===== config.mk =====
export PLATFORM = ihp-sg13g2
export DESIGN_NAME = sv_uart_rx_word
export DESIGN_NICKNAME = d
export VERILOG_FILES = /design/src/rtl/sv_uart_pkg.sv /design/src/rtl/sv_uart_rx_deframer.sv /design/src/rtl/sv_uart_rx_word.sv
export SDC_FILE = /design/constraint.sdc
export NUM_CORES = 1
export LEC_CHECK = 0
export BUFFER_PORTS_ARGS = -buffer_cell sg13g2_buf_4
export CAP_MARGIN = 20
export CORE_UTILIZATION = 55
export CTS_CLUSTER_DIAMETER = 100
export CTS_CLUSTER_SIZE = 4
export DETAILED_ROUTE_END_ITERATION = 16
export GPL_ROUTABILITY_DRIVEN = 0
export HOLD_SLACK_MARGIN = 0.1
export PLACE_DENSITY = 0.81
export REMOVE_ABC_BUFFERS = 1
export SETUP_SLACK_MARGIN = 0.1
export SYNTH_ARGS = -nofsm -noshare
export SYNTH_HDL_FRONTEND = slang
export SYNTH_SLANG_ARGS = --single-unit
export TNS_END_PERCENT = 1

===== constraint.sdc =====
create_clock -name iclk -period 3.1 [get_ports iclk]
set_clock_uncertainty 0.05 [all_clocks]
set_input_delay 0.155 -clock iclk [delete_from_list [all_inputs] [get_ports iclk]]
set_output_delay 0.155 -clock iclk [all_outputs]
set_load 0.1 [all_outputs]

===== src/rtl/sv_uart_pkg.sv =====
// Shared types and constants for the word-assembling UART receiver.
package sv_uart_pkg;

  localparam int unsigned WORD_WIDTH = 8;

  typedef enum logic [1:0] {
    StIdle,
    StStart,
    StData,
    StStop
  } rx_state_e;

  typedef logic [15:0] divider_t;

endpackage


===== src/rtl/sv_uart_rx_deframer.sv =====
// 8N1 deframer: filters the raw line, finds start edges and shifts in one LSB-first byte
// per frame. Reports good bytes and framing errors as one-cycle registered strobes.
module sv_uart_rx_deframer
  import sv_uart_pkg::*;
#(
  parameter int unsigned RX_PIPE = 5
) (
  input  logic                  iclk,
  input  logic                  irst,
  input  logic                  rx_i,
  input  divider_t              divider_i,
  output logic [WORD_WIDTH-1:0] byte_o,
  output logic                  byte_valid_o,
  output logic                  frame_err_o,
  output logic                  line_idle_o
);

  logic [RX_PIPE-1:0]    pipe_q, pipe_d;
  logic                  line_q, line_d;
  logic                  fall;
  rx_state_e             state_q, state_d;
  divider_t              div_q, div_d;
  divider_t              cnt_q, cnt_d;
  logic [2:0]            bit_q, bit_d;
  logic [WORD_WIDTH-1:0] shreg_q, shreg_d;
  logic                  stop_wait_q, stop_wait_d;
  logic                  byte_valid_q, byte_valid_d;
  logic                  frame_err_q, frame_err_d;

  // The filtered line only moves once every stage agrees, so short glitches vanish.
  always_comb begin
    pipe_d = {pipe_q[RX_PIPE-2:0], rx_i};
    line_d = line_q;
    if (&pipe_q) begin
      line_d = 1'b1;
    end else if (~|pipe_q) begin
      line_d = 1'b0;
    end
  end

  assign fall = line_q & ~|pipe_q;

  always_comb begin
    state_d      = state_q;
    div_d        = div_q;
    cnt_d        = cnt_q + 16'd1;
    bit_d        = bit_q;
    shreg_d      = shreg_q;
    stop_wait_d  = stop_wait_q;
    byte_valid_d = 1'b0;
    frame_err_d  = 1'b0;
    unique case (state_q)
      StIdle: begin
        cnt_d = '0;
        if (fall) begin
          state_d = StStart;
          div_d   = divider_i;
          cnt_d   = 16'd1;
        end
      end
      StStart: begin
        if (cnt_q == (div_q >> 1)) begin
          cnt_d   = 16'd1;
          bit_d   = '0;
          state_d = line_q ? StIdle : StData;
        end
      end
      StData: begin
        if (cnt_q == div_q) begin
          cnt_d   = 16'd1;
          shreg_d = {line_q, shreg_q[WORD_WIDTH-1:1]};
          bit_d   = bit_q + 3'd1;
          if (bit_q == 3'd7) begin
            state_d = StStop;
          end
        end
      end
      StStop: begin
        if (stop_wait_q) begin
          cnt_d = cnt_q;
          if (line_q) begin
            stop_wait_d = 1'b0;
            state_d     = StIdle;
          end
        end else if (cnt_q == div_q) begin
          if (line_q) begin
            byte_valid_d = 1'b1;
            state_d      = StIdle;
          end else begin
            frame_err_d = 1'b1;
            stop_wait_d = 1'b1;
          end
        end
      end
      default: state_d = StIdle;
    endcase
  end

  always_ff @(posedge iclk) begin
    if (irst) begin
      pipe_q       <= '1;
      line_q       <= 1'b1;
      state_q      <= StIdle;
      div_q        <= '0;
      cnt_q        <= '0;
      bit_q        <= '0;
      shreg_q      <= '0;
      stop_wait_q  <= 1'b0;
      byte_valid_q <= 1'b0;
      frame_err_q  <= 1'b0;
    end else begin
      pipe_q       <= pipe_d;
      line_q       <= line_d;
      state_q      <= state_d;
      div_q        <= div_d;
      cnt_q        <= cnt_d;
      bit_q        <= bit_d;
      shreg_q      <= shreg_d;
      stop_wait_q  <= stop_wait_d;
      byte_valid_q <= byte_valid_d;
      frame_err_q  <= frame_err_d;
    end
  end

  assign byte_o       = shreg_q;
  assign byte_valid_o = byte_valid_q;
  assign frame_err_o  = frame_err_q;
  assign line_idle_o  = (state_q == StIdle);

endmodule


===== src/rtl/sv_uart_rx_word.sv =====
// UART receiver that packs DATA_WIDTH/8 bytes (first byte most significant) into one
// AXI-Stream beat, with overrun, framing-error and inter-byte gap timeout reporting.
module sv_uart_rx_word
  import sv_uart_pkg::*;
#(
  parameter int unsigned DATA_WIDTH = 24,
  parameter int unsigned RX_PIPE    = 5,
  parameter int unsigned GAP_BITS   = 20
) (
  input  logic                  iclk,
  input  logic                  irst,
  input  logic                  irx,
  input  logic [15:0]           idivider,
  output logic [DATA_WIDTH-1:0] m_axis_tdata,
  output logic                  m_axis_tvalid,
  input  logic                  m_axis_tready,
  output logic                  oframe_err,
  output logic                  ooverrun,
  output logic                  otimeout
);

  localparam int unsigned NumBytes = DATA_WIDTH / WORD_WIDTH;
  localparam int unsigned CntW     = $clog2(NumBytes);

  logic [WORD_WIDTH-1:0] rx_byte;
  logic                  rx_byte_valid;
  logic                  rx_frame_err;
  logic                  rx_line_idle;

  logic [CntW-1:0]       bcnt_q, bcnt_d;
  logic [DATA_WIDTH-1:0] acc_q, acc_d;
  logic [DATA_WIDTH-1:0] tdata_q, tdata_d;
  logic                  tvalid_q, tvalid_d;
  logic                  ovr_q, ovr_d;
  logic                  tmo_q, tmo_d;
  logic [31:0]           gap_q, gap_d;
  logic [31:0]           gap_limit;

  sv_uart_rx_deframer #(
    .RX_PIPE(RX_PIPE)
  ) u_deframer (
    .iclk        (iclk),
    .irst        (irst),
    .rx_i        (irx),
    .divider_i   (idivider),
    .byte_o      (rx_byte),
    .byte_valid_o(rx_byte_valid),
    .frame_err_o (rx_frame_err),
    .line_idle_o (rx_line_idle)
  );

  assign gap_limit = GAP_BITS * {16'd0, idivider};

  always_comb begin
    bcnt_d   = bcnt_q;
    acc_d    = acc_q;
    tdata_d  = tdata_q;
    tvalid_d = tvalid_q;
    ovr_d    = 1'b0;
    tmo_d    = 1'b0;
    gap_d    = gap_q;

    if (tvalid_q && m_axis_tready) begin
      tvalid_d = 1'b0;
    end

    // Gap is measured from the last byte strobe; any frame activity restarts it.
    if (!rx_line_idle || rx_byte_valid) begin
      gap_d = '0;
    end else if (gap_q != '1) begin
      gap_d = gap_q + 32'd1;
    end

    if (rx_frame_err) begin
      bcnt_d = '0;
    end else if (rx_byte_valid) begin
      acc_d[(DATA_WIDTH - WORD_WIDTH) - WORD_WIDTH * int'(bcnt_q) +: WORD_WIDTH] = rx_byte;
      if (bcnt_q == CntW'(NumBytes - 1)) begin
        bcnt_d = '0;
        if (!tvalid_q || m_axis_tready) begin
          tdata_d  = acc_d;
          tvalid_d = 1'b1;
        end else begin
          ovr_d = 1'b1;
        end
      end else begin
        bcnt_d = bcnt_q + CntW'(1);
      end
    end else if ((bcnt_q != '0) && (gap_q >= gap_limit)) begin
      bcnt_d = '0;
      tmo_d  = 1'b1;
    end
  end

  always_ff @(posedge iclk) begin
    if (irst) begin
      bcnt_q   <= '0;
      acc_q    <= '0;
      tdata_q  <= '0;
      tvalid_q <= 1'b0;
      ovr_q    <= 1'b0;
      tmo_q    <= 1'b0;
      gap_q    <= '0;
    end else begin
      bcnt_q   <= bcnt_d;
      acc_q    <= acc_d;
      tdata_q  <= tdata_d;
      tvalid_q <= tvalid_d;
      ovr_q    <= ovr_d;
      tmo_q    <= tmo_d;
      gap_q    <= gap_d;
    end
  end

  assign m_axis_tdata  = tdata_q;
  assign m_axis_tvalid = tvalid_q;
  assign oframe_err    = rx_frame_err;
  assign ooverrun      = ovr_q;
  assign otimeout      = tmo_q;

endmodule


==> flow_summary_export.csv, run 1 <==
group,metric,value,unit
placement,dpl_cell_area,16600,um2
hold_path,hold_class,"primary input to flop",
finish,fin_cells,1293,
grt,grt_use_metal4,0,%
pwr,ir_drop,3.92,mV
logic_synthesis,synth_mux_area_share,2.49,%
sta,period_minus_slack,2.81,ns
worst_setup_path,endpoint,"bcnt_q[0]$_SDFFE_PP0P_",
logic_synthesis,post_synth.cell_area_avg,14.3,um2
grt,grt_pass1_vias,7450,
sta,fin_tns_setup,0,ns
sta,worst_slew_pin_slew,0.371,ns
pwr,p_seq_share,47.5,%
floorplan,nWellTaps,0,
detailed_routing,wl_metal4,678,um
clock_network,numClockSinks,131,
detailed_routing,avgViaCountPerCell,5.74,
logic_synthesis,synth_comb_area_leader,"simple AND/OR/NAND/NOR gates",
clock_network,clockRootBuffer,"buf_8",
worst_setup_path,worstSetupStartpoint,"idivider[6]",
sta,relSlewSlack,85.2,%
pwr,p_switching,0.892,mW
detailed_routing,drt-metal2-wl,15.3,mm
floorplan,core,27100,um2
grt,metal2_usage,23.7,%
finish,syn2layout_area_growth,20.6,%
run_status,status,"finished with violations",
worst_setup_path,reg2reg_from,"gap_q[3]$_SDFFE_PP0P_",
run_status,violations,"fanout limit",
worst_setup_path,reg2reg_to,"bcnt_q[0]$_SDFFE_PP0P_",
logic_synthesis,yosysWarnings,1,
clock_network,insertion_delay,0.37,ns
worst_setup_path,cp-start-kind,"primary input",
detailed_routing,wl_per_cell,20.8,um
clock_network,clockBufferDepth,3,
finish,drive_gt1_share,8.89,%
pwr,p_int,4.00,mW
finish,diodes,0,
logic_synthesis,syn-cell-area,15300,um2
detailed_routing,vias,7421,
pwr,p_leak,649,nW
grt,grt_first_pass_wirelength,44.6,mm
detailed_routing,drt_iter0_drc,454,
floorplan,fp-row-count,43,
clock_network,cts_inserted_buffers,49,
logic_synthesis,yosys.area_share.simple,28.2,%
grt,grt_overflow,0,
floorplan,num_io_pins,48,
clock_network,path_clk_slew,0.02,ns
worst_setup_path,crit_path_end_kind,"flop",
worst_setup_path,cp.arrival,2.99,ns
pwr,power.share.clock,44.1,%
detailed_routing,wl_metal3,10.9,mm
sta,drv_fanout,1,
logic_synthesis,synthCells,1069,
worst_setup_path,crit_type,"primary input to flop",
sta,final.period_utilization,90.7,%
worst_setup_path,crit_fanout,8,
worst_setup_path,max_stage_delay,0.36,ns
floorplan,die_area,40800,um2
placement,dp_hpwl,19.5,mm
grt,use_metal3,13.1,%
sta,fmax,356,MHz
placement,io_buffers,47,
detailed_routing,drt_first_pass_iters,5,
sta,drv_slew,0,
logic_synthesis,synth_seq_cells,131,
worst_setup_path,crit_required,3.27,ns
logic_synthesis,synth_xor_xnor_area_share,9.67,%
floorplan,die_h,202,um
pwr,p_comb_share,8.4,%
clock_network,htree_levels,5,
logic_synthesis,synth-compound-area-share,11.2,%
worst_setup_path,path_buf_inv,5,
worst_setup_path,path_cells,"dlygate4sd3_1 > buf_4 > buf_1 > buf_2 > nand2_1 > nor2_1 > nor3_1 > a221oi_1 > o21ai_1 > nand4_1 > buf_2 > a21o_1 > a221oi_1 > xnor2_1 > nand2_1 > and4_2 > nor3_1 > nor4_2 > nand3_1 > and3_2 > o21ai_1",
detailed_routing,ant_nets,0,
run,cap_viol_max_count,0,
floorplan,die_width,202,um
worst_setup_path,reg2reg_slack,0.89,ns
worst_setup_path,path_delay_family,"simple AND/OR/NAND/NOR gates",
floorplan,start_util,56.6,%
logic_synthesis,synth.distinct_cells,35,
worst_setup_path,reg2reg_depth,16,
grt,grt_antenna_before_repair,0,
grt,gr-usage-all-layers,8.91,%
clock_network,cts_tree,"built",
sta,finalHoldViolCount,0,
pwr,swShare,18.2,%
placement,dp_cells,1216,
pwr,p_per_area,265,nW/um2
grt,grt_most_used_layer,"Metal2",
sta,rsz0062_at_grt,"no",
worst_setup_path,crit_slowest_cell,"dlygate4sd3_1",
finish,fin_area,18500,um2
detailed_routing,routed_wl,26.9,mm
detailed_routing,drc,0,
sta,setup_viol,0,
worst_setup_path,path_depth,21,
grt,grt_max_degree,17,
logic_synthesis,yosysSeqAreaShare,41.9,%
finish,fin_nets,1312,
-- registers in the layout, summed over array words and instances (netlist names) --
register	cells
ooverrun	1
bcnt_q	2
u_deframer.state_q	2
m_axis_tdata	24
acc_q	16
u_deframer.frame_err_o	1
m_axis_tvalid	1
u_deframer.byte_o	8
u_deframer.byte_valid_o	1
otimeout	1
u_deframer.cnt_q	16
u_deframer.div_q	16
u_deframer.stop_wait_q	1
u_deframer.line_q	1
u_deframer.pipe_q	5
gap_q	32
u_deframer.bit_q	3
-- area by class of cell --
cell class	instances	area, um2
fillers	1310	8600
multi-input cells	806	7920
flip-flops and latches	131	6420
clock buffers	49	1500
repair buffers	139	1480
tie cells	131	951
inverters	34	185
clock inverters	3	16.3
-- cell usage after synthesis --
cell / instances / share of area (%)
a21o_1: 12 / 0.99
a21oi_1: 80 / 4.7
a221oi_1: 20 / 1.9
a22oi_1: 15 / 1.1
and2_1: 19 / 1.1
and3_1: 7 / 0.58
and3_2: 1 / 0.083
and4_1: 3 / 0.28
buf_1: 80 / 3.8
buf_2: 8 / 0.47
buf_4: 6 / 0.57
buf_8: 3 / 0.46
dfrbpq_1: 131 / 42
inv_1: 34 / 1.2
mux2_1: 21 / 2.5
nand2_1: 166 / 7.9
nand2_2: 1 / 0.071
nand2b_1: 16 / 0.95
nand3_1: 27 / 1.6
nand3b_1: 6 / 0.50
nand4_1: 14 / 0.99
nor2_1: 140 / 6.6
nor2_2: 2 / 0.14
nor2b_1: 20 / 1.2
nor3_1: 45 / 2.7
nor3_2: 2 / 0.21
nor4_1: 18 / 1.3
nor4_2: 3 / 0.43
o21ai_1: 43 / 2.5
or2_1: 16 / 0.95
or3_1: 3 / 0.25
or4_1: 4 / 0.38
tiehi: 1 / 0.047
xnor2_1: 40 / 3.8
xor2_1: 62 / 5.9
-- timing repair --
item | in CTS | in global routing
hold buffers | 13 | 0
endpoints found under the setup margin | 0 | 3
resized for setup | 0 | 5
setup buffers | 0 | 12
endpoints found under the hold margin | 25 | 0
-- power groups by stage --
stage / registers, mW / logic, mW / clock network, mW
6_report: 2.32 / 0.413 / 2.15
5_1_grt: 2.32 / 0.465 / 2.26
4_1_cts: 2.32 / 0.394 / 2.17
3_5_place_dp: 2.34 / 0.382 / 0
3_3_place_gp: 2.34 / 0.375 / 0
2_1_floorplan: 2.34 / 0.248 / 0
-- worst min-delay path by stage --
stage,from,to,depth (start not counted)
after floorplan,irst,acc_q[10]$_SDFFE_PP0P_,1
after global placement,acc_q[12]$_SDFFE_PP0P_,acc_q[12]$_SDFFE_PP0P_,2
after detailed placement,m_axis_tdata[7]$_SDFFE_PP0P_,m_axis_tdata[7]$_SDFFE_PP0P_,2
after CTS,idivider[10],u_deframer.div_q[10]$_SDFFE_PP0P_,4
after global routing,idivider[10],u_deframer.div_q[10]$_SDFFE_PP0P_,4
final,idivider[10],u_deframer.div_q[10]$_SDFFE_PP0P_,4
-- logic make-up (layout without fill, tap and decap cells) --
logic type	Yosys count	count (layout)
and+or+nand+nor	513	513
xor gates and xnor gates	102	102
AOI/OAI and AO/OA	170	170
buffers and inverters	131	225
DFF	131	131
muxes	21	21
other	1	131
-- tightest hold or removal path, delay by kind of cell --
kind            cells  cell delay, ns
compound gates      1            0.05
buf+inv             2            0.21
simple gates        1            0.06
-- layer usage --
layer,share of wire [%],vias up
Metal5,0,-
Metal4,2.5,0
Metal3,40,163
Metal2,57,3283
Metal1,-,3975
-- cell usage in the layout (no fill, tap or decap), types with 3 or more instances in the layout --
cell type and instances:
nand3_1 27, nand2b_1 16, nand2_1 166, dfrbpq_1 131, buf_2 6, buf_16 16
xor2_1 62, nor2_1 140, inv_1 37, buf_4 47, buf_8 33, xnor2_1 40
and3_1 7, nand4_1 14, a21o_1 12, nor3_2 3, nor3_1 44, nor4_2 4
a21oi_1 80, nand3b_1 6, or3_1 3, a221oi_1 20, nor4_1 17, or4_1 4
dlygate4sd3_1 13, buf_1 73, a22oi_1 15, nor2b_1 19, o21ai_1 43, mux2_1 21
tiehi 131, or2_1 16, and2_1 19
-- stage by stage --
| stage | hold slack, ns | total power, mW | utilization (%) | worst slack (ns) |
|---|---|---|---|---|
| finish | 0.119 | 4.89 | 68.2 | 0.288 |
| global placement | 0.236 | 2.71 | 61.4 | 0.254 |
| floorplan | 0.158 | 2.59 | - | 0.662 |
| global route | 0.149 | 5.05 | 68.2 | 0.0568 |
| CTS | 0.105 | 4.89 | 67.8 | 0.149 |
| detailed placement | 0.243 | 2.72 | 61.4 | 0.148 |
Power figures use the tool's default switching activity.
==> inputs of run 2 (changes only) <==
--- a/config.mk
+++ b/config.mk
@@ -5,6 +5,7 @@
 export SDC_FILE = /design/constraint.sdc
 export NUM_CORES = 1
 export LEC_CHECK = 0
+export ABC_AREA = 1
 export BUFFER_PORTS_ARGS = -buffer_cell sg13g2_buf_4
 export CAP_MARGIN = 20
 export CORE_UTILIZATION = 55
==> constraint.sdc (replaced) <==
create_clock -name iclk -period 2.9 [get_ports iclk]
set_clock_uncertainty 0.05 [all_clocks]
set_input_delay 0.145 -clock iclk [delete_from_list [all_inputs] [get_ports iclk]]
set_output_delay 0.145 -clock iclk [all_outputs]
set_load 0.1 [all_outputs]
==> run 2 against run 1 <==
- combinational power down 37%
- largest cell class is now flip-flops and latches
- clock power up 8%
- clock-buffer cell count unchanged
- non-clock buffer count down 26
- first-iteration DRC count up 4.4%
- sequential share of layout area up 4.3 points
- worst setup slack better by 0.17 ns
- flip-flop and latch count up 8
- power up 6.3%
- sequential power up 12%
- worst hold slack better by 0.12 ns
- utilization up 2.7 points
- the run still ends with fanout limit unresolved
==> flow_summary_export.csv, run 2 <==
group,metric,value,unit
detailed_routing,ant_nets,0,
clock_network,post-cts-setup-buffers,0,
hold_path,hold_class,"primary input to flop",
floorplan,start_util,56.9,%
floorplan,die_h,195,um
finish,fillCellCount,1165,
grt,gr-usage-all-layers,8.66,%
detailed_routing,drt-metal2-wl,13.4,mm
sta,worst_slew_pin_slew,0.495,ns
run,cap_viol_max_count,0,
worst_setup_path,crit_path_end_kind,"flop",
detailed_routing,avgViaCountPerCell,5.57,
worst_setup_path,reg2reg_slack,0.45,ns
finish,syn2layout_area_growth,24.7,%
logic_synthesis,synth_area_leaders,"dfrbpq_1, nand2_1, a21oi_1",
worst_setup_path,cp.arrival,2.64,ns
detailed_routing,wl_metal3,9.74,mm
worst_setup_path,worstSetupStartpoint,"gap_q[3]$_SDFFE_PP0P_",
sta,fin_hold_ws,0.235,ns
grt,grt_pass1_vias,6874,
worst_setup_path,max_stage_delay,0.22,ns
finish,final_cell_mix,"nand2_1, dfrbpq_1, tiehi",
detailed_routing,wl_metal4,939,um
sta,drv_fanout,1,
logic_synthesis,post_synth.cell_area_avg,14.2,um2
sta,finalHoldViolCount,0,
sta,fin_tns_setup,0,ns
finish,largest_register,"gap_q",
logic_synthesis,synth_seq_cells,139,
placement,io_buffers,47,
worst_setup_path,crit_fanout,7,
floorplan,fp-row-count,41,
clock_network,cts_tree,"built",
worst_setup_path,cp-start-kind,"flop",
worst_setup_path,crit_required,3.10,ns
run_status,status,"finished with violations",
clock_network,clockBufferDepth,3,
clock_network,cts_inserted_buffers,49,
worst_setup_path,cp_common_cell,"nand2_2",
worst_setup_path,reg2reg_depth,24,
sta,period_minus_slack,2.45,ns
detailed_routing,drc,0,
pwr,p_leak,558,nW
worst_setup_path,crit_slowest_cell,"dfrbpq_1",
sta,setup_viol,0,
sta,relSlewSlack,80.3,%
logic_synthesis,syn-cell-area,14000,um2
clock_network,clockRootBuffer,"buf_8",
clock_network,cts_resized,0,
run_status,violations,"fanout limit",
pwr,p_per_area,298,nW/um2
grt,grt_overflow,0,
placement,dp_hpwl,18.3,mm
floorplan,die_area,37900,um2
sta,final.period_utilization,84.3,%
sta,drv_slew,0,
worst_setup_path,path_cells,"inv_2 > nor3_1 > nand2_2 > nor2_2 > nand2_2 > nor2_2 > nand4_1 > nor2_2 > nand2_2 > nor4_2 > nand2_2 > nor3_2 > nand2_2 > nor2_2 > nand2_2 > buf_1 > nand2_2 > nor2_2 > inv_4 > nor2_2 > and2_2 > nand2_2 > nand2_2 > nor2_2",
sta,layout_setup_ws,0.454,ns
finish,layout.cells.most_common,"nand2_1",
floorplan,die_width,195,um
floorplan,core,24600,um2
finish,diodes,0,
worst_setup_path,reg2reg_from,"gap_q[3]$_SDFFE_PP0P_",
logic_synthesis,yosys-top-cells-count,"nand2_1, dfrbpq_1, inv_1",
grt,grt_max_degree,17,
logic_synthesis,synth.distinct_cells,32,
logic_synthesis,yosysSeqAreaShare,48.6,%
pwr,ir_drop,5.26,mV
logic_synthesis,synth_top_area_share,48.6,%
logic_synthesis,yosys.area.top_type,"dfrbpq_1",
worst_setup_path,crit_type,"flop to flop",
detailed_routing,wl_per_cell,19.4,um
hold_path,hp-start,"irst",
hold_path,whs_path_depth,3,
sta,fmax,409,MHz
logic_synthesis,yosysMostFrequentCell,"nand2_1",
detailed_routing,vias,6923,
sta,rsz0062_at_grt,"no",
placement,dpl_worst_slack,0.515,ns
finish,drive_gt1_share,9.97,%
clock_network,numClockSinks,139,
grt,grt_antenna_before_repair,0,
floorplan,nWellTaps,0,
detailed_routing,routed_wl,24.1,mm
detailed_routing,drt_first_pass_iters,5,
logic_synthesis,ys.flop_type,"dfrbpq_1",
finish,fin_nets,1255,
finish,largest_reg_flops,32,
floorplan,num_io_pins,48,
grt,grt_first_pass_wirelength,40.4,mm
clock_network,htree_levels,5,
logic_synthesis,yosysWarnings,1,
logic_synthesis,synthCells,985,
clock_network,insertion_delay,0.37,ns
detailed_routing,drt_iter0_drc,474,
clock_network,path_clk_slew,0.02,ns
clock_network,postCtsHoldBufs,19,
## run 2: worst max-delay path, delay by kind of cell, from the launching register on
family,cells,cell delay (ns)
flops,1,0.22
buf+inv,3,0.24
simple gates,21,1.81
## run 2: path summary, 6_finish.rpt
kind,end
min,u_deframer.state_q[1]$_SDFFE_PP0P_
max reg2reg,gap_q[10]$_SDFFE_PP0P_
min reg2reg,m_axis_tdata[1]$_SDFFE_PP0P_
max,gap_q[10]$_SDFFE_PP0P_
## run 2: layout make-up
type                            instances  area, um2  share of cell area [%]
Clock buffer                           49       1500                    8.62
Clock inverter                         11       59.9                   0.343
Inverter                              122        673                    3.86
Multi-Input combinational cell        671       6070                    34.8
Sequential cell                       139       6810                    39.0
Tie cell                              139       1010                    5.78
Timing Repair Buffer                  113       1330                    7.64
## run 2: metal layers
| layer | up-vias | GRT usage (%) | share of wire, % |
|---|---|---|---|
| Metal2 | 3043 | 22.9 | 55 |
| Metal1 | 3703 | - | - |
| Metal3 | 167 | 12.6 | 40 |
| Metal4 | 10 | 0.301 | 3.9 |
| Metal5 | - | 0 | 0.30 |
## run 2: logic make-up (layout without fill, tap and decap cells)
family,Yosys count,after routing,share of synthesized area [%]
AOI/OAI and AO/OA,242,242,16.3
xor gates and xnor gates,48,48,4.98
buffers and inverters,174,295,7.98
DFF,139,139,48.6
other,1,139,0.0518
and+or+nand+nor,381,381,22.1
## run 2: where the power goes
group / total (mW) / switching (mW) / internal, mW
registers: 2.61 / 0.00793 / 2.60
logic: 0.259 / 0.161 / 0.0974
clock network: 2.33 / 0.682 / 1.64
total: 5.19 / 0.851 / 4.34
## run 2: through the flow
step | instances | util [%] | power, mW | cell area [um2]
2_1_floorplan | 1071 | - | 2.80 | 14600
3_3_place_gp | 1165 | 63.3 | 2.86 | 15600
3_5_place_dp | 1165 | 63.3 | 2.86 | 15600
4_1_cts | 1244 | 70.9 | 5.21 | 17500
5_1_grt | 1244 | 70.9 | 5.35 | 17500
6_report | 1244 | 70.9 | 5.19 | 17500
